This design was run with a modified .lib file in place of the original IHP SG13G2 PDK's. Gate delays, capacitances and power were changed (see the excerpt below), so these are not the results of the original IHP SG13G2. The PDK's .lef, .gds and wire RC files are unchanged.

<file path="config.mk">
export PLATFORM = ihp-sg13g2
export DESIGN_NAME = game_timer
export DESIGN_NICKNAME = d
export VERILOG_FILES = /design/src/rtl/game_timer.sv
export SDC_FILE = /design/constraint.sdc
export NUM_CORES = 1
export LEC_CHECK = 0
export BUFFER_PORTS_ARGS = -buffer_cell sg13g2_buf_2
export CELL_PAD_IN_SITES_DETAIL_PLACEMENT = 1
export CELL_PAD_IN_SITES_GLOBAL_PLACEMENT = 2
export CORE_AREA = 25 25 108 111
export CTS_BUF_LIST = sg13g2_buf_8 sg13g2_buf_16
export CTS_CLUSTER_DIAMETER = 50
export DETAILED_ROUTE_END_ITERATION = 7
export DIE_AREA = 0 0 133 136
export HOLD_SLACK_MARGIN = 0.15
export LIB_FILES = /design/modified/sg13g2_stdcell_typ_1p20V_25C.lib
export PLACE_DENSITY_LB_ADDON = 0.1
export SLEW_MARGIN = 20
export SYNTH_ARGS = -nofsm -noshare
export SYNTH_HDL_FRONTEND = slang
export SYNTH_SLANG_ARGS = --single-unit
</file>
<file path="constraint.sdc">
create_clock -name clock_in -period 2.6 [get_ports clock_in]
set_input_delay 0.39 -clock clock_in [delete_from_list [all_inputs] [get_ports clock_in]]
set_output_delay 0.39 -clock clock_in [all_outputs]
set_load 0.01 [all_outputs]
</file>
<file path="src/rtl/game_timer.sv">
// Game-period MM:SS countdown driven by a divided-clock tick tap, with BCD digit outputs.
// Optional expiry buzzer is built only when GAME_TIMER_BUZZER_EN is defined.
module game_timer #(
  parameter int START_MIN  = 10,
  parameter int START_SEC  = 0,
  parameter int BUZZ_TICKS = 3
) (
  input  logic       clock_in,
  input  logic       reset_n,
  input  logic       tick_in,
  input  logic       start_pause,
  input  logic       reload,
  output logic [3:0] min_tens,
  output logic [3:0] min_ones,
  output logic [3:0] sec_tens,
  output logic [3:0] sec_ones,
  output logic       running,
  output logic       expired,
  output logic       buzzer
);

  typedef enum logic [1:0] {IDLE, RUNNING, PAUSED, EXPIRED} state_t;

  localparam logic [15:0] START_BCD = {4'(START_MIN / 10), 4'(START_MIN % 10),
                                       4'(START_SEC / 10), 4'(START_SEC % 10)};

  // One-second BCD decrement with borrow chain; saturates at 00:00.
  function automatic logic [15:0] bcd_dec(input logic [15:0] d);
    logic [3:0] mt, mo, st, so;
    {mt, mo, st, so} = d;
    if (d == 16'h0000) return d;
    if (so != 4'd0) so = so - 4'd1;
    else begin
      so = 4'd9;
      if (st != 4'd0) st = st - 4'd1;
      else begin
        st = 4'd5;
        if (mo != 4'd0) mo = mo - 4'd1;
        else begin
          mo = 4'd9;
          mt = mt - 4'd1;
        end
      end
    end
    return {mt, mo, st, so};
  endfunction

  state_t      state;
  logic [15:0] digits;
  logic [15:0] next_dig;
  logic        tick_d;
  logic        tick_rise;
  logic        expire_now;

  assign tick_rise  = tick_in & ~tick_d;
  assign next_dig   = bcd_dec(digits);
  assign expire_now = (state == RUNNING) && !start_pause && tick_rise && (next_dig == 16'h0000);
  assign {min_tens, min_ones, sec_tens, sec_ones} = digits;

  // Priority: reload > start_pause > tick_rise.
  always_ff @(posedge clock_in or negedge reset_n) begin
    if (!reset_n) begin
      tick_d  <= 1'b0;
      state   <= IDLE;
      digits  <= START_BCD;
      running <= 1'b0;
      expired <= 1'b0;
    end else begin
      tick_d  <= tick_in;
      expired <= 1'b0;
      if (reload) begin
        digits  <= START_BCD;
        state   <= IDLE;
        running <= 1'b0;
      end else begin
        case (state)
          IDLE: begin
            if (start_pause && digits != 16'h0000) begin
              state   <= RUNNING;
              running <= 1'b1;
            end
          end
          RUNNING: begin
            if (start_pause) begin
              state   <= PAUSED;
              running <= 1'b0;
            end else if (tick_rise) begin
              digits <= next_dig;
              if (expire_now) begin
                state   <= EXPIRED;
                running <= 1'b0;
                expired <= 1'b1;
              end
            end
          end
          PAUSED: begin
            if (start_pause) begin
              state   <= RUNNING;
              running <= 1'b1;
            end
          end
          default: ;
        endcase
      end
    end
  end

`ifdef GAME_TIMER_BUZZER_EN
  logic [3:0] buzz_cnt;

  // Buzzer counts tick rises after expiry and drops on the BUZZ_TICKS-th one.
  always_ff @(posedge clock_in or negedge reset_n) begin
    if (!reset_n) begin
      buzzer   <= 1'b0;
      buzz_cnt <= 4'd0;
    end else if (reload) begin
      buzzer   <= 1'b0;
      buzz_cnt <= 4'd0;
    end else if (expire_now) begin
      buzzer   <= 1'b1;
      buzz_cnt <= 4'd0;
    end else if (buzzer && tick_rise) begin
      if (buzz_cnt == 4'(BUZZ_TICKS - 1)) buzzer <= 1'b0;
      buzz_cnt <= buzz_cnt + 4'd1;
    end
  end
`else
  assign buzzer = 1'b0;
`endif

endmodule

</file>
<file path="ihp-sg13g2_excerpts/config.mk">
# From ihp-sg13g2/config.mk (excerpt)
# A value set with ?= is a default, which the design's own settings replace.
export DONT_USE_CELLS += \
sg13g2_lgcp_1 \
sg13g2_sighold \
sg13g2_slgcp_1 \
sg13g2_dfrbp_2
export MIN_ROUTING_LAYER    ?= Metal2
export MAX_ROUTING_LAYER    ?= Metal5
</file>
<file path="ihp-sg13g2_excerpts/tech.lef">
# From ihp-sg13g2/lef/sg13g2_tech.lef (excerpt)
LAYER Metal1
  TYPE ROUTING ;
  DIRECTION HORIZONTAL ;
  PITCH 0.42 ;
  WIDTH 0.16 ;
END Metal1
LAYER Metal2
  TYPE ROUTING ;
  DIRECTION VERTICAL ;
  PITCH 0.48 ;
  WIDTH 0.20 ;
END Metal2
LAYER Metal3
  TYPE ROUTING ;
  DIRECTION HORIZONTAL ;
  PITCH 0.42 ;
  WIDTH 0.20 ;
END Metal3
LAYER Metal4
  TYPE ROUTING ;
  DIRECTION VERTICAL ;
  PITCH 0.48 ;
  WIDTH 0.20 ;
END Metal4
LAYER Metal5
  TYPE ROUTING ;
  DIRECTION HORIZONTAL ;
  PITCH 0.42 ;
  WIDTH 0.20 ;
END Metal5
# From ihp-sg13g2/lef/sg13g2_stdcell.lef (excerpt)
SITE CoreSite
  CLASS CORE ;
  SIZE 0.48 BY 3.78 ;
END CoreSite
</file>
<file path="ihp-sg13g2_excerpts/setRC.tcl">
# From ihp-sg13g2/setRC.tcl (excerpt)
# Resistance in kohm and capacitance in pF, per um of wire. Final timing uses extracted values instead.
set_layer_rc -layer Metal2 -resistance 2.53519E-03 -capacitance 1.69121E-04
set_layer_rc -layer Metal3 -resistance 1.54329E-03 -capacitance 1.82832E-04
set_layer_rc -layer Metal4 -resistance 6.31424E-04 -capacitance 1.66454E-04
set_layer_rc -layer Metal5 -resistance 6.84051E-04 -capacitance 8.57431E-05
set_wire_rc -signal -resistance 2.07259E-03 -capacitance 1.73072E-04
set_wire_rc -clock -resistance 2.48603E-03 -capacitance 1.44812E-04
</file>
<file path="ihp-sg13g2_excerpts/modified/cells.lib">
/* Modified .lib (not the original IHP SG13G2 values) */
/* Excerpt of the modified library that the flow read. Cells: for some kinds of gate, the type with
   the most instances after synthesis of the first run. Some cells of the worst setup path after
   synthesis of the first run are included. Some of that path's arcs have their delay table, with
   only the index points near the path's slews and loads. Where several tables fit an arc's edges,
   the slowest sets its delay; tables that set no delay on this path are left out. The other tables
   are samples, cut to their first index points. Other cells, attributes and tables are omitted. */
/* /design/modified/sg13g2_stdcell_typ_1p20V_25C.lib (modified) */
library (sg13g2_stdcell_typ_1p20V_25C) {
  delay_model : table_lookup;
  capacitive_load_unit (1,pf);
  leakage_power_unit : "1pW";
  time_unit : "1ns";
  voltage_unit : "1V";
  input_threshold_pct_fall : 50;
  input_threshold_pct_rise : 50;
  nom_voltage : 1.2;
  output_threshold_pct_fall : 50;
  output_threshold_pct_rise : 50;
  slew_lower_threshold_pct_fall : 20;
  slew_lower_threshold_pct_rise : 20;
  slew_upper_threshold_pct_fall : 80;
  slew_upper_threshold_pct_rise : 80;
  power_lut_template (POWER_7x7ds1) {
    variable_1 : input_transition_time;
    variable_2 : total_output_net_capacitance;
  }
  lu_table_template (TIMING_DELAY_7x7ds1) {
    variable_1 : input_net_transition;
    variable_2 : total_output_net_capacitance;
  }
  power_lut_template (passive_POWER_7x1ds1) {
    variable_1 : input_transition_time;
  }
  cell (sg13g2_a21oi_1) {
    area : 9.072;
    cell_leakage_power : 147.675;
    pin (Y) {
      direction : "output";
      function : "!((A1*A2)+B1)";
      max_capacitance : 0.3;
      internal_power () {
        related_pin : "B1";
        rise_power (POWER_7x7ds1) {
          index_1 ("0.0186, 0.0966");
          index_2 ("0.001, 0.0234");
          values ( \
            "0.00310874, 0.003729", \
            "0.00302634, 0.00338401" \
          );
        }
      }
    }
    pin (A1) {
      direction : "input";
      capacitance : 0.00210974;
    }
    pin (A2) {
      direction : "input";
      capacitance : 0.00213464;
    }
    pin (B1) {
      direction : "input";
      capacitance : 0.0020148;
    }
  }
  cell (sg13g2_a221oi_1) {
    area : 14.5152;
    pin (Y) {
      direction : "output";
      function : "!((A1*A2)+(B1*B2)+C1)";
      max_capacitance : 0.3;
      timing () {
        related_pin : "B1";
        timing_sense : negative_unate;
        timing_type : combinational;
        when : "(A1 * !A2 * B2 * !C1)";
        cell_fall (TIMING_DELAY_7x7ds1) {
          index_1 ("0.0186, 0.0966");
          index_2 ("0.001, 0.0234, 0.039");
          values ( \
            "0.0863705, 0.265626, 0.387407", \
            "0.145975, 0.345619, 0.468236" \
          );
        }
      }
    }
    pin (A1) {
      direction : "input";
      capacitance : 0.00207658;
    }
    pin (A2) {
      direction : "input";
      capacitance : 0.00210173;
    }
    pin (B1) {
      direction : "input";
      capacitance : 0.00204717;
    }
    pin (B2) {
      direction : "input";
      capacitance : 0.00211441;
    }
    pin (C1) {
      direction : "input";
      capacitance : 0.00199913;
    }
  }
  cell (sg13g2_and2_1) {
    area : 9.072;
    cell_leakage_power : 126.601;
    pin (X) {
      direction : "output";
      function : "(A*B)";
      max_capacitance : 0.3;
      timing () {
        related_pin : "A";
        timing_sense : positive_unate;
        timing_type : combinational;
        cell_rise (TIMING_DELAY_7x7ds1) {
          index_1 ("0.0186, 0.0966");
          index_2 ("0.001, 0.0234");
          values ( \
            "0.0828719, 0.168853", \
            "0.123109, 0.210306" \
          );
        }
      }
    }
    pin (A) {
      direction : "input";
      capacitance : 0.00272054;
    }
    pin (B) {
      direction : "input";
      capacitance : 0.00271365;
    }
  }
  cell (sg13g2_buf_16) {
    area : 45.36;
    pin (X) {
      direction : "output";
      function : "A";
      max_capacitance : 4.8;
      timing () {
        related_pin : "A";
        timing_sense : positive_unate;
        timing_type : combinational;
        cell_fall (TIMING_DELAY_7x7ds1) {
          index_1 ("0.0186, 0.0966, 0.174");
          index_2 ("0.001, 0.3744");
          values ( \
            "0.101628, 0.208592", \
            "0.161253, 0.2703", \
            "0.200841, 0.313176" \
          );
        }
      }
    }
    pin (A) {
      direction : "input";
      capacitance : 0.0119349;
    }
  }
  cell (sg13g2_buf_4) {
    area : 14.5152;
    pin (X) {
      direction : "output";
      function : "A";
      max_capacitance : 1.2;
      timing () {
        related_pin : "A";
        timing_sense : positive_unate;
        timing_type : combinational;
        cell_fall (TIMING_DELAY_7x7ds1) {
          index_1 ("0.0966, 0.174, 0.3294");
          index_2 ("0.001, 0.0936, 0.156");
          values ( \
            "0.160751, 0.265739, 0.323006", \
            "0.200485, 0.308832, 0.366048", \
            "0.257027, 0.373172, 0.430586" \
          );
        }
      }
    }
    pin (A) {
      direction : "input";
      capacitance : 0.00259151;
    }
  }
  cell (sg13g2_buf_8) {
    area : 23.5872;
    cell_leakage_power : 1309.18;
    pin (X) {
      direction : "output";
      function : "A";
      max_capacitance : 2.4;
    }
    pin (A) {
      direction : "input";
      capacitance : 0.00599605;
    }
  }
  cell (sg13g2_dfrbpq_1) {
    area : 48.9888;
    cell_leakage_power : 781.089;
    pin (Q) {
      direction : "output";
      function : "IQ";
      max_capacitance : 0.3;
      timing () {
        related_pin : "CLK";
        timing_sense : non_unate;
        timing_type : rising_edge;
        cell_fall (TIMING_DELAY_7x7ds1) {
          index_1 ("0.0186, 0.0966, 0.174");
          index_2 ("0.001, 0.0234");
          values ( \
            "0.188228, 0.255124", \
            "0.234111, 0.301161", \
            "0.264956, 0.331971" \
          );
        }
      }
    }
    pin (CLK) {
      direction : "input";
      capacitance : 0.0026035;
      internal_power () {
        rise_power (passive_POWER_7x1ds1) {
          index_1 ("0.0186, 0.0966, 0.174");
          values ( \
            "0.013919, 0.0134322, 0.0134655" \
          );
        }
      }
    }
    pin (D) {
      direction : "input";
      capacitance : 0.00133444;
    }
    pin (RESET_B) {
      direction : "input";
      capacitance : 0.00478146;
    }
    ff (IQ,IQN) {
      clear : "RESET_B'";
      clocked_on : "CLK";
      next_state : "D";
    }
  }
  cell (sg13g2_inv_1) {
    area : 5.4432;
    cell_leakage_power : 104.585;
    pin (Y) {
      direction : "output";
      function : "!(A)";
      max_capacitance : 0.3;
      timing () {
        related_pin : "A";
        timing_sense : negative_unate;
        timing_type : combinational;
        cell_rise (TIMING_DELAY_7x7ds1) {
          index_1 ("0.0186, 0.0966");
          index_2 ("0.001, 0.0234");
          values ( \
            "0.0217986, 0.0899907", \
            "0.0422234, 0.135022" \
          );
        }
      }
    }
    pin (A) {
      direction : "input";
      capacitance : 0.00229396;
    }
  }
  cell (sg13g2_mux2_1) {
    area : 18.144;
    cell_leakage_power : 502.532;
    pin (X) {
      direction : "output";
      function : "(!S*A0)+(S*A1)";
      max_capacitance : 0.3;
      timing () {
        related_pin : "A0";
        timing_sense : positive_unate;
        timing_type : combinational;
        cell_rise (TIMING_DELAY_7x7ds1) {
          index_1 ("0.0186, 0.0966");
          index_2 ("0.001, 0.0234");
          values ( \
            "0.10809, 0.204709", \
            "0.156678, 0.253753" \
          );
        }
      }
    }
    pin (A0) {
      direction : "input";
      capacitance : 0.00197419;
    }
    pin (A1) {
      direction : "input";
      capacitance : 0.00204807;
    }
    pin (S) {
      direction : "input";
      capacitance : 0.00358572;
    }
  }
  cell (sg13g2_nand2_1) {
    area : 7.2576;
    cell_leakage_power : 144.617;
    pin (Y) {
      direction : "output";
      function : "!(A*B)";
      max_capacitance : 0.3;
    }
    pin (A) {
      direction : "input";
      capacitance : 0.00245304;
    }
    pin (B) {
      direction : "input";
      capacitance : 0.0025314;
    }
  }
  cell (sg13g2_nand4_1) {
    area : 10.8864;
    pin (Y) {
      direction : "output";
      function : "!(A*B*C*D)";
      max_capacitance : 0.3;
      timing () {
        related_pin : "B";
        timing_sense : negative_unate;
        timing_type : combinational;
        cell_fall (TIMING_DELAY_7x7ds1) {
          index_1 ("0.174, 0.3294, 0.6408");
          index_2 ("0.001, 0.0234");
          values ( \
            "0.150197, 0.405074", \
            "0.184818, 0.476876", \
            "0.233546, 0.596038" \
          );
        }
      }
    }
    pin (A) {
      direction : "input";
      capacitance : 0.00244038;
    }
    pin (B) {
      direction : "input";
      capacitance : 0.00255879;
    }
    pin (C) {
      direction : "input";
      capacitance : 0.00257471;
    }
    pin (D) {
      direction : "input";
      capacitance : 0.00254944;
    }
  }
  cell (sg13g2_nor2_1) {
    area : 7.2576;
    cell_leakage_power : 82.9235;
    pin (Y) {
      direction : "output";
      function : "!(A+B)";
      max_capacitance : 0.3;
      internal_power () {
        related_pin : "B";
        rise_power (POWER_7x7ds1) {
          index_1 ("0.0186, 0.0966, 0.174");
          index_2 ("0.001, 0.0234");
          values ( \
            "0.00347819, 0.00412875", \
            "0.0033483, 0.00373434", \
            "0.00358824, 0.0036999" \
          );
        }
      }
    }
    pin (A) {
      direction : "input";
      capacitance : 0.00322312;
    }
    pin (B) {
      direction : "input";
      capacitance : 0.0030942;
    }
  }
  cell (sg13g2_nor4_2) {
    area : 21.7728;
    pin (Y) {
      direction : "output";
      function : "!(A+B+C+D)";
      max_capacitance : 0.6;
      timing () {
        related_pin : "A";
        timing_sense : negative_unate;
        timing_type : combinational;
        cell_rise (TIMING_DELAY_7x7ds1) {
          index_1 ("0.0186, 0.0966, 0.174");
          index_2 ("0.001, 0.0468");
          values ( \
            "0.132333, 0.459476", \
            "0.162625, 0.490423", \
            "0.182444, 0.513668" \
          );
        }
      }
    }
    pin (A) {
      direction : "input";
      capacitance : 0.00610441;
    }
    pin (B) {
      direction : "input";
      capacitance : 0.00606019;
    }
    pin (C) {
      direction : "input";
      capacitance : 0.00601238;
    }
    pin (D) {
      direction : "input";
      capacitance : 0.00586601;
    }
  }
  cell (sg13g2_o21ai_1) {
    area : 9.072;
    cell_leakage_power : 206.423;
    pin (Y) {
      direction : "output";
      function : "!((A1+A2)*B1)";
      max_capacitance : 0.3;
      timing () {
        related_pin : "A2";
        timing_sense : negative_unate;
        timing_type : combinational;
        cell_rise (TIMING_DELAY_7x7ds1) {
          index_1 ("0.0186, 0.0966");
          index_2 ("0.001, 0.0234");
          values ( \
            "0.0818773, 0.30291", \
            "0.123056, 0.352789" \
          );
        }
      }
    }
    pin (A1) {
      direction : "input";
      capacitance : 0.00259609;
    }
    pin (A2) {
      direction : "input";
      capacitance : 0.00257226;
    }
    pin (B1) {
      direction : "input";
      capacitance : 0.00247142;
    }
  }
  cell (sg13g2_or4_1) {
    area : 14.5152;
    cell_leakage_power : 223.396;
    pin (X) {
      direction : "output";
      function : "(A+B+C+D)";
      max_capacitance : 0.3;
      timing () {
        related_pin : "A";
        timing_sense : positive_unate;
        timing_type : combinational;
        cell_rise (TIMING_DELAY_7x7ds1) {
          index_1 ("0.0186, 0.0966");
          index_2 ("0.001, 0.0234");
          values ( \
            "0.0857885, 0.174233", \
            "0.1405, 0.22875" \
          );
        }
      }
    }
    pin (A) {
      direction : "input";
      capacitance : 0.00263961;
    }
    pin (B) {
      direction : "input";
      capacitance : 0.00254709;
    }
    pin (C) {
      direction : "input";
      capacitance : 0.00251368;
    }
    pin (D) {
      direction : "input";
      capacitance : 0.00242994;
    }
  }
  cell (sg13g2_tielo) {
    area : 7.2576;
    cell_leakage_power : 61.8974;
    pin (L_LO) {
      direction : "output";
      function : "0";
    }
  }
}
</file>
(results with the modified .lib)
; Cells and area after synthesis of the first run, for the excerpt's cell types
[synth_cells_by_type]
columns = lib_cell, count, total_area_um2
row1 = dfrbpq_1, 21, 1028.8
row2 = nor2_1, 20, 145.2
row3 = a21oi_1, 18, 163.3
row4 = inv_1, 12, 65.3
row5 = nand2_1, 10, 72.6
row6 = o21ai_1, 6, 54.4
row7 = buf_8, 5, 117.9
row8 = mux2_1, 5, 90.7
row9 = and2_1, 4, 36.3
row10 = or4_1, 3, 43.5
row11 = nand4_1, 3, 32.7
row12 = nor4_2, 2, 43.5
row13 = buf_4, 2, 29.0
row14 = buf_16, 1, 45.4
row15 = a221oi_1, 1, 14.5
row16 = tielo, 1, 7.3
row17 = other types (14), 41, 411.8
row18 = all cells, 155, 2402.2

; Slew, load and delay along the worst setup path after synthesis of the first run
; OpenSTA, ideal clock, no wires.
[synth_path_start]
path_kind = reg2reg
launch_clock_arrival_ns = 0.0000
[synth_arcs]
columns = lib_cell, arc, edges, input_slew_ns, load_pF, arc_delay_ns, out_arrival_ns
row1 = dfrbpq_1, CLK -> Q, rise -> fall, 0.0000, 0.0217, 0.2392, 0.2392
row2 = buf_16, A -> X, fall -> fall, 0.0902, 0.0303, 0.1649, 0.4041
row3 = nor4_2, A -> Y, fall -> rise, 0.0387, 0.0128, 0.2248, 0.6288
row4 = nand4_1, B -> Y, rise -> fall, 0.2079, 0.0025, 0.1751, 0.8040
row5 = buf_4, A -> X, fall -> fall, 0.1163, 0.0198, 0.1923, 0.9963
row6 = nand2b_2, A_N -> Y, fall -> fall, 0.0537, 0.0094, 0.1565, 1.1528
row7 = o21ai_1, A2 -> Y, fall -> rise, 0.0910, 0.0020, 0.1308, 1.2836
row8 = a221oi_1, B1 -> Y, rise -> fall, 0.0950, 0.0018, 0.1519, 1.4355
row9 = a21o_1, B1 -> X, fall -> fall, 0.1232, 0.0013, 0.2489, 1.6843
[synth_path_end]
arrival_time_ns = 1.6843
required_time_ns = 2.4446
slack_ns = 0.7603

(results with the modified .lib)
==> results of run 1 <==
## stage by stage
step           setup WS, ns  cell area [um^2]  hold slack (ns)  instances  util (%)
2_1_floorplan         0.760              2400            0.384        155         -
3_3_place_gp          0.254              2460            0.387        176      35.8
3_5_place_dp          0.217              2460            0.397        176      35.8
4_1_cts               0.323              2590            0.294        184      37.8
5_1_grt               0.136              2590            0.291        184      37.8
6_report              0.352              2590            0.302        184      37.8
## cells in the final DEF, fill, tap and decap left out, drive strengths merged
cell,instances
nor3,13
and2,4
buf,38
nand3,3
a22oi,1
dfrbpq,21
nand4,3
nand2b,3
nor4,5
nor2b,2
nand2,10
o21ai,6
tielo,1
mux2,5
a21o,4
a221oi,1
a21oi,18
inv,16
or4,5
nor2,20
and3,1
or2,3
or3,1
## Yosys cell counts
cell / count
a21o_1: 4
a21oi_1: 18
a221oi_1: 1
a22oi_1: 1
and2_1: 4
and3_1: 1
buf_1: 4
buf_16: 1
buf_4: 2
buf_8: 5
dfrbpq_1: 21
inv_1: 12
inv_2: 1
mux2_1: 5
nand2_1: 10
nand2b_1: 2
nand2b_2: 1
nand3_1: 3
nand4_1: 3
nor2_1: 20
nor2b_1: 2
nor3_1: 13
nor4_1: 3
nor4_2: 2
o21ai_1: 6
or2_1: 3
or3_1: 1
or4_1: 3
or4_2: 2
tielo: 1
## routing by layer
layer	share of wire (%)	vias up
Metal1	-	610
Metal4	1.2	0
Metal2	52	503
Metal5	0	-
Metal3	46	12
## report_power, final
group	internal (W)	switching [W]
sequential	0.000558	0.00000415
clock	0.000252	0.0000862
combinational	0.0000270	0.0000257
## flip-flops by register name, indices dropped and copies added (netlist names)
name and cells:
state 2, tick_d 1, digits 16, running 1, expired 1
## worst max-delay path: stages (launching register included)
cell      delay (ns)
dfrbpq_1        0.29
nor3_1          0.30
nand4_1         0.32
buf_1           0.28
a21oi_1         0.24
nand4_1         0.34
a21o_1          0.32
## cells by family (layout without fill, tap and decap cells)
logic type             Yosys count  count (layout)  synth area share, %
DFF                             21              21                 42.8
AOI/OAI and AO/OA               30              30                 12.2
muxes                            5               5                 3.78
buffers and inverters           25              54                 12.2
other                            1               1                0.302
and+or+nand+nor                 73              73                 28.6
## how the worst max path moves through the flow
stage	slack (ns)	cells past startpoint	to
3_5_place_dp	0.22	7	running
2_1_floorplan	0.76	8	running
6_report	0.35	6	running
4_1_cts	0.32	6	running
3_3_place_gp	0.25	7	running
5_1_grt	0.14	6	running
## layout make-up
type                       count  area share, %
tie                            1          0.280
sequential                    21           39.7
inverter                      13           2.80
multi-input combinational    108           41.3
timing repair buffer          33           10.8
clock inverter                 3          0.629
clock buffer                   5           4.55
==> impl_results.md, run 1 <==
- Tap cell count: 0
- Worst Setup SP: digits[10]
- Rows: 22
- DIE AREA: about 0.018 mm^2
- Area growth syn-to-layout: 8.01%
- Slew margin rel.: 83.0%
- Worst r2r src: digits[10]
- Static leakage: 293 nW
- Metal4 wire len: around 62 um
- Worst clock skew: 0.00497 ns
- Dpl hpwl: 4080 um
- Tot Pwr: ~0.00095 W
- R2r setup slk: 0.35 ns
- Max Fclk: between 400 and 500 MHz
- Share of layout cells above drive strength 1: between 10% and 20%
- Via count: between 1000 and 1500
- Max cap viols: 0
- Crit path capture type: register
- Net count reported at finish: around 190
- GR Util Metal4: 0%
- Area leader, netlist: dfrbpq_1
- Synth Cell Area: ~0.0024 mm^2
- Vias in the first global route: ~1200
- I/O Pins: 24
- Period utilisation layout: roughly 86%
- Max IR drop VDD: 0.00285 V
- Status: finished, final reports clean
- CTS Hold Bufs: 0
- Final hold viol count: 0
- Die H: approximately 140 um
- Crit Path Max Fanout: 8
- Initial Util: 35.0%
- Post-synth top area share: 42.8%
- Critical Path Source Type: register
- Slew @ Worst Pin: approximately 0.43 ns
- Total CTS buffers: 5
- Setup_tns: 0 ns
- Ant. Diodes: 0
- Area of the multi-input gates: 0.00107 mm^2
- Mean post-synth cell area: between 15 and 20 um^2
- Post-cts repair resize count: 0
- Root buffer cell: buf_8
- Sequential element share of the synthesized area: roughly 43%
- Largest net degree at the start of global routing: 9
- Mapped Cells: 155
- Post-CTS setup buffers: 0
- Metal2 WL: 2680 um
- H-tree depth reported by CTS: 2
- Fin crit period: 2.25 ns
- Top area cells in the synthesized netlist: dfrbpq_1 43%, a21oi_1 6.8%, nor2_1 6.0%
- Final WL: approximately 5100 um
- Antenna viol nets, final: 0
- Ys Warns: 1
- Residual DRC: 0
- Initial drt markers: 84
- Register area: 0.00103 mm^2
- Die width: about 130 um
- Metal3 wire len: 2380 um
- Area of the core: a little under 0.007 mm^2
- P per Cell Area: 368 mW/mm^2
- TritonRoute pass-1 iters: 4
- GRT busiest layer: Metal2
- WHS Endpoint: tick_d
- Grt total ovfl: 0
- Pins Over Slew Limit: 0
- Port bufs: 22
- Wire per inst: around 28 um
- Gr usage total: about 4.1%
- WS Path Type: register to register
- Initial antenna violation count: 0
- Unique masters post-synth: 30
- Max-fanout violation count: 0
- Clk sinks: 21
- Global-route wire length before repair: slightly above 8000 um
- Worst r2r path cells: 6
- CP required: 2.68 ns
- CTS tree: done
- Max clock buf depth: 2
- Clk slew on worst S/H paths: 0.05 ns
- Drt via density: roughly 6
- RSZ-0062 raised after global routing: false
- Metal3 Use GR: under 10%
- Worst Path Arrival: ~2.3 ns
- # setup viols final: 0
- FF-to-FF End: running
- Gpl congestion: approximately 0.48
- Hold Path Origin: tick_in
- Mapped Nets: 160
- Seq cells post-synth: 21
- GR Layer Usage Metal2: 9.96%
- Clk Latency, worst-skew pair: ~0.23 ns
- Fillers: 523
- Hold crit path type: primary input to register
- WHS Path Cells: 1
No activity file was read; power rests on OpenSTA's default activity.
==> inputs of run 2 (changes only) <==
REMOVE_ABC_BUFFERS = 1   (was default)
(results with the modified .lib)
==> impl_results.md, run 2 (synthesized netlist as in run 1, its figures left out) <==
- Status: finished, final reports clean
- Setup_tns: 0 ns (unchanged)
- Total CTS buffers: 5 (unchanged)
- Max Fclk: 505 MHz (+14%)
- Net count reported at finish: 187 (-0.53%)
- RSZ-0062 raised after global routing: false
- Final WL: 4990 um (-2.6%)
- CTS Hold Bufs: 0 (unchanged)
- Worst Path Arrival: 2.06 ns (-0.27 ns)
- Dpl hpwl: 3970 um (-2.7%)
- Crit path capture type: register
- Share of layout cells above drive strength 1: 18.0% (+0.098 points)
- TritonRoute pass-1 iters: 4 (unchanged)
- Min Hold Slack: 0.298 ns (-0.00358 ns)
- Max IR drop VDD: 0.00198 V (-30%)
- Via count: 1139 (+1.2%)
- I/O Pins: 24 (unchanged)
- H-tree depth reported by CTS: 2 (unchanged)
- Area of the core: 0.00687 mm^2 (unchanged)
- Pins Over Slew Limit: 0 (unchanged)
- Initial drt markers: 27 (-68%)
- Slew @ Worst Pin: 0.386 ns (-0.0403 ns)
- Metal4 wire len: 65 um (+4.8%)
- Fillers: 506 (-3.3%)
- Hold Path Origin: tick_in
- CP required: 2.68 ns (about the same)
- Worst clock skew: 0.00308 ns (-0.00189 ns)
- Worst r2r src: digits[1]
- R2r setup slk: 0.62 ns (+0.27 ns)
- DIE AREA: 0.0181 mm^2 (unchanged)
- Max-fanout violation count: 0 (unchanged)
- Post-cts repair resize count: 0 (unchanged)
- Metal2 WL: 2630 um (-2.2%)
- Port bufs: 22 (unchanged)
- Die width: 133 um (unchanged)
- Most frequent cells in the layout: 22 x buf_2, 21 x dfrbpq_1, 20 x nor2_1
- Drt via density: 6.22 (+1.8%)
- Post-CTS setup buffers: 0 (unchanged)
- Tot Pwr: 0.000946 W (-0.80%)
- WS Path Type: register to register
- Max cap viols: 0 (unchanged)
- Largest net degree at the start of global routing: 9 (unchanged)
- Die H: 136 um (unchanged)
- Area growth syn-to-layout: 7.70%
- Critical Path Source Type: register
- Clk Latency, worst-skew pair: 0.23 ns (about the same)
- Static leakage: 294 nW (+0.36%)
- Slew margin rel.: 84.6% (+1.6 points)
- Gpl congestion: 0.480 (-0.74%)
- Final hold viol count: 0 (unchanged)
- Initial Util: 35.0% (unchanged)
- P per Cell Area: 366 mW/mm^2 (-0.52%)
- Period utilisation layout: 76.1% (-10 points)
- Root buffer cell: buf_8
- Crit Path Max Fanout: 8 (unchanged)
- Grt total ovfl: 0 (unchanged)
- Rows: 22 (unchanged)
- Metal3 wire len: 2300 um (-3.4%)
- CTS tree: done
- Clk slew on worst S/H paths: 0.05 ns (about the same)
- Residual DRC: 0 (unchanged)
- Fin crit period: 1.98 ns (-0.269 ns)
- Hold crit path type: primary input to register
- Largest reg by FF count: digits
- Max reg flops: 16 (unchanged)
- Most common cell after layout, fill and taps aside: buf_2
- Global-route wire length before repair: 7910 um (-2.5%)
- Initial antenna violation count: 0 (unchanged)
- Gr usage total: 4.00% (-0.096 points)
- Wire per inst: 27.3 um (-2.1%)
- Tap cell count: 0 (unchanged)
- Clk sinks: 21 (unchanged)
- Top Registers: digits: 16 flops, state: 2 flops
- Vias in the first global route: 1224 (-0.33%)
- Ant. Diodes: 0 (unchanged)
- Worst Setup SP: digits[1]
- Antenna viol nets, final: 0 (unchanged)
- Max clock buf depth: 2 (unchanged)
- # setup viols final: 0 (unchanged)
## run 2: changes by cell type in the layout (fill, tap and decap cells not counted)
cell | before | now
buf_1 | 11 | 10
## run 2: power breakdown
part            total, W  internal [W]  switching, W
logic          0.0000517     0.0000266     0.0000251
clock network   0.000332      0.000252     0.0000799
registers       0.000562      0.000558    0.00000394
## run 2: path summary, 6_finish.rpt
path / to / depth (start not counted)
max: running / 6
min: tick_d / 1
max reg2reg: running / 6
min reg2reg: digits[7] / 2
max in group asynchronous: digits[7] / 2
min in group asynchronous: digits[3] / 1
## run 2: critical path, stage by stage, from the launching register on
cell	delay, ns
dfrbpq_1	0.30
nor4_2	0.30
a21oi_1	0.24
or4_1	0.28
nor3_1	0.13
nand4_1	0.27
a21o_1	0.30
## run 2: layout make-up
| type | instances | area, um^2 | share of cell area, % |
|---|---|---|---|
| Clock inverter | 3 | 16.3 | 0.631 |
| Tie cell | 1 | 7.26 | 0.281 |
| Inverter | 13 | 72.6 | 2.81 |
| Clock buffer | 5 | 118 | 4.56 |
| Multi-Input combinational cell | 108 | 1070 | 41.4 |
| Sequential cell | 21 | 1030 | 39.8 |
| Timing Repair Buffer | 32 | 272 | 10.5 |
## run 2: per-layer routing
layer   vias up  share of wire, %  track usage (%)
Metal5        -                 0                0
Metal4        0               1.3                0
Metal3       16                46             6.28
Metal2      523                53             10.2
Metal1      600                 -                -
## run 2: metrics by stage
step                util (%)  setup WS (ns)  cells  instance area (um^2)
floorplan                  -          0.491    143                  2180
global placement        35.7          0.513    175                  2450
detailed placement      35.7          0.464    175                  2450
CTS                     37.7          0.615    183                  2590
global route            37.7          0.424    183                  2590
finish                  37.7          0.621    183                  2590
==> inputs of run 3 (changes only) <==
ABC_AREA = 1   (was default)
CORE_AREA = 25 25 114 117   (was 25 25 108 111)
DIE_AREA = 0 0 139 142   (was 0 0 133 136)
clock period = 1.6 ns   (was 2.6 ns; I/O delays follow)
(results with the modified .lib)
==> impl_results.md, run 3 <==
- Fin crit period: 2.17 ns (+0.188 ns)
- Max IR drop VDD: 0.00984 V (+400%)
- Net count reported at finish: 295 (+58%)
- Post-synth top area share: 43.4% (+0.62 points)
- Slowest stage delay, CP: 0.26 ns (-0.04 ns)
- Sequential element share of the synthesized area: 43.4% (+0.62 points)
- Static leakage: 301 nW (+2.4%)
- Gr usage total: 4.62% (+0.62 points)
- Clk Latency, worst-skew pair: 0.23 ns (about the same)
- Share of layout cells above drive strength 1: 25.4% (+7.4 points)
- Wire per inst: 23.1 um (-15%)
- Max reg flops: 16 (unchanged)
- Slew margin rel.: 85.0% (+0.40 points)
- List of most frequent post-synthesis cells: 48 x nand2_1, 26 x inv_1, 21 x dfrbpq_1
- Ys Warns: 1 (unchanged)
- Max-fanout violation count: 0 (unchanged)
- Placed cell count: 277 (+58%)
- Most common cell after layout, fill and taps aside: buf_1
- Tap cell count: 0 (unchanged)
- Crit path capture type: register
- Top area cells in the synthesized netlist: dfrbpq_1 43%, nand2_1 15%, o21ai_1 6.9%
- Worst slack, placed: -0.517 ns (-0.981 ns)
- Gpl congestion: 0.477 (-0.75%)
- Ant. Diodes: 0 (unchanged)
- Status: finished with violations
- Top Registers: digits: 16 flops, state: 2 flops
- Via count: 1548 (+36%)
- Unique masters post-synth: 21 (-30%)
- Die H: 142 um (+4.4%)
- Worst path slowest cell: nor3_2
- Cell Chain, Critical Path: nor2_2 > nand3_1 > nor3_2 > buf_8 > nand3_1 > nand2_2 > nand4_1 > nor2_1 > nand2_2 > nand2_2 > nand2_2 > nand2_2 > nand2_2 > nand2_1 > nand2_1
- Max clock buf depth: 2 (unchanged)
- WP depth: 15 (+9)
- Worst clock skew: 0.00304 ns (-0.0000462 ns)
- Worst r2r path cells: 15 (+9)
- # setup viols final: 13 (+13)
- Final hold viol count: 0 (unchanged)
- Fillers: 597 (+18%)
- Max Fclk: 462 MHz (-8.7%)
- Clk slew on worst S/H paths: 0.05 ns (about the same)
- P per Cell Area: 681 mW/mm^2 (+86%)
- H-tree depth reported by CTS: 2 (unchanged)
- Setup WS post-layout: -0.567 ns (-1.19 ns)
- CP delay by family, top: simple AND/OR/NAND/NOR gates
- Initial antenna violation count: 0 (unchanged)
- FF-to-FF End: state[1]
- Residual DRC: 0 (unchanged)
- Antenna viol nets, final: 0 (unchanged)
- Worst setup path end: state[1]
- Hold crit path type: primary input to register
- Most frequent cell after synthesis: nand2_1
- Mapped Cells: 186 (+20%)
- I/O Pins: 24 (unchanged)
- Global-route wire length before repair: 10300 um (+30%)
- Critical Path Source Type: register
- Area leader, netlist: dfrbpq_1
- Most frequent CP cell: nand2_2
- Worst Setup SP: digits[0]
- Worst r2r src: digits[0]
- Worst Path Arrival: 2.26 ns (+0.20 ns)
- Vias in the first global route: 1654 (+35%)
- Initial Util: 30.8% (-4.2 points)
- Max cap viols: 0 (unchanged)
- Failing checks: setup timing
- Tot Pwr: 0.00233 W (+150%)
- Area of the core: 0.00768 mm^2 (+12%)
- Dpl hpwl: 5480 um (+38%)
- Mean post-synth cell area: 12.7 um^2 (-18%)
- Initial drt markers: 79 (+190%)
- CTS tree: done
- Most frequent cells in the layout: 61 x buf_1, 32 x nand2_1, 32 x buf_2
- Total CTS buffers: 5 (unchanged)
- Clk sinks: 21 (unchanged)
- WP buf/inv: 1 (+1)
- Rows: 23 (+4.5%)
- RSZ-0062 raised after global routing: true
- CP required: 1.69 ns (-0.99 ns)
- Crit Path Max Fanout: 4 (-4)
- R2r setup slk: -0.57 ns (-1.19 ns)
- Slew @ Worst Pin: 0.376 ns (-0.00998 ns)
- Period utilisation layout: 135% (+59 points)
- Seq cells post-synth: 21 (unchanged)
- Largest reg by FF count: digits
- Synth Cell Area: 0.00237 mm^2 (-1.4%)
- Drt via density: 5.32 (-15%)
- TritonRoute pass-1 iters: 4 (unchanged)
- Pins Over Slew Limit: 0 (unchanged)
- Finished Layout Cells: 291 (+59%)
- Final WL: 6740 um (+35%)
- Most used flip-flop cell after synthesis: dfrbpq_1
- Port bufs: 22 (unchanged)
- Root buffer cell: buf_8
- WS Path Type: register to register
- Largest net degree at the start of global routing: 9 (unchanged)
- DIE AREA: 0.0197 mm^2 (+9.1%)
- Die width: 139 um (+4.5%)
- Grt total ovfl: 0 (unchanged)
- Area growth syn-to-layout: 44.8%
[run 3: changes by cell type after synthesis, moves of 4 or more]
cell	previous run	this run
nand2_1	10	48
a21oi_1	18	2
inv_1	12	26
nand3_1	3	17
o21ai_1	6	18
nor3_1	13	5
nand2_2	0	6
mux2_1	5	0
a21o_1	4	0
buf_8	5	1
[run 3: cell type report]
| class | count | area (um^2) | area share (%) |
|---|---|---|---|
| sequential | 21 | 1030 | 30.1 |
| clock inverter | 3 | 16.3 | 0.476 |
| clock buffer | 5 | 118 | 3.44 |
| timing repair buffer | 100 | 891 | 26.0 |
| multi-input combinational | 135 | 1220 | 35.6 |
| inverter | 26 | 143 | 4.18 |
| tie | 1 | 7.26 | 0.212 |
[run 3: report_power, final]
| group | switching [W] | internal (W) | total, W |
|---|---|---|---|
| Clock | 0.000138 | 0.000410 | 0.000548 |
| Combinational | 0.000297 | 0.000485 | 0.000782 |
| Sequential | 0.0000191 | 0.000983 | 0.00100 |
[run 3: metrics by stage]
step | hold WS, ns | utilization, % | instance area [um^2] | TNS (ns)
after floorplan | 0.279 | - | 2320 | -1.45
after global placement | 0.349 | 39.8 | 3060 | -2.40
after detailed placement | 0.366 | 39.8 | 3060 | -3.25
after CTS | 0.227 | 42.7 | 3280 | -2.99
after global routing | 0.229 | 44.6 | 3430 | -5.91
final | 0.223 | 44.6 | 3430 | -3.58
[run 3: worst reg2reg max path, stage by stage (launching register included)]
cell and delay (ns):
dfrbpq_2 0.23, nor2_2 0.08, nand3_1 0.17, nor3_2 0.26
buf_8 0.22, nand3_1 0.15, nand2_2 0.09, nand4_1 0.19
nor2_1 0.15, nand2_2 0.10, nand2_2 0.05, nand2_2 0.06
nand2_2 0.07, nand2_2 0.09, nand2_1 0.06, nand2_1 0.07
[run 3: worst min-delay path by stage]
| stage | cells after the start | to | from | slack, ns |
|---|---|---|---|---|
| after floorplan | 0 | tick_d | tick_in | 0.28 |
| after CTS | 2 | digits[15] | reload | 0.23 |
| after detailed placement | 2 | running | running | 0.37 |
| after global routing | 2 | digits[7] | reload | 0.23 |
| after global placement | 2 | state[0] | state[0] | 0.35 |
| final | 2 | digits[7] | reload | 0.22 |
[run 3: kinds of logic (layout without fill, tap and decap cells)]
| group | count (synthesis) | after routing | share of synthesized area [%] |
|---|---|---|---|
| compound gates | 20 | 20 | 7.66 |
| buf+inv | 29 | 134 | 7.89 |
| flops | 21 | 21 | 43.4 |
| other cells | 1 | 1 | 0.307 |
| simple gates | 115 | 115 | 40.7 |
[run 3: routing by layer]
metal | global-route usage (%) | share of wire [%] | vias up | routed length (um)
Metal5 | 0 | 0.27 | - | 18
Metal4 | 0 | 1.5 | 2 | 98
Metal3 | 7.21 | 41 | 27 | 2780
Metal2 | 11.9 | 57 | 695 | 3840
Metal1 | - | - | 824 | -
[run 3: timing repair]
action                     in CTS  in global routing
pin swaps                       9                 13
setup buffers                   4                  5
hold buffers                    1                  0
setup endpoints to repair      11                 20
gates resized for setup        10                 28
hold endpoints to repair        1                  0
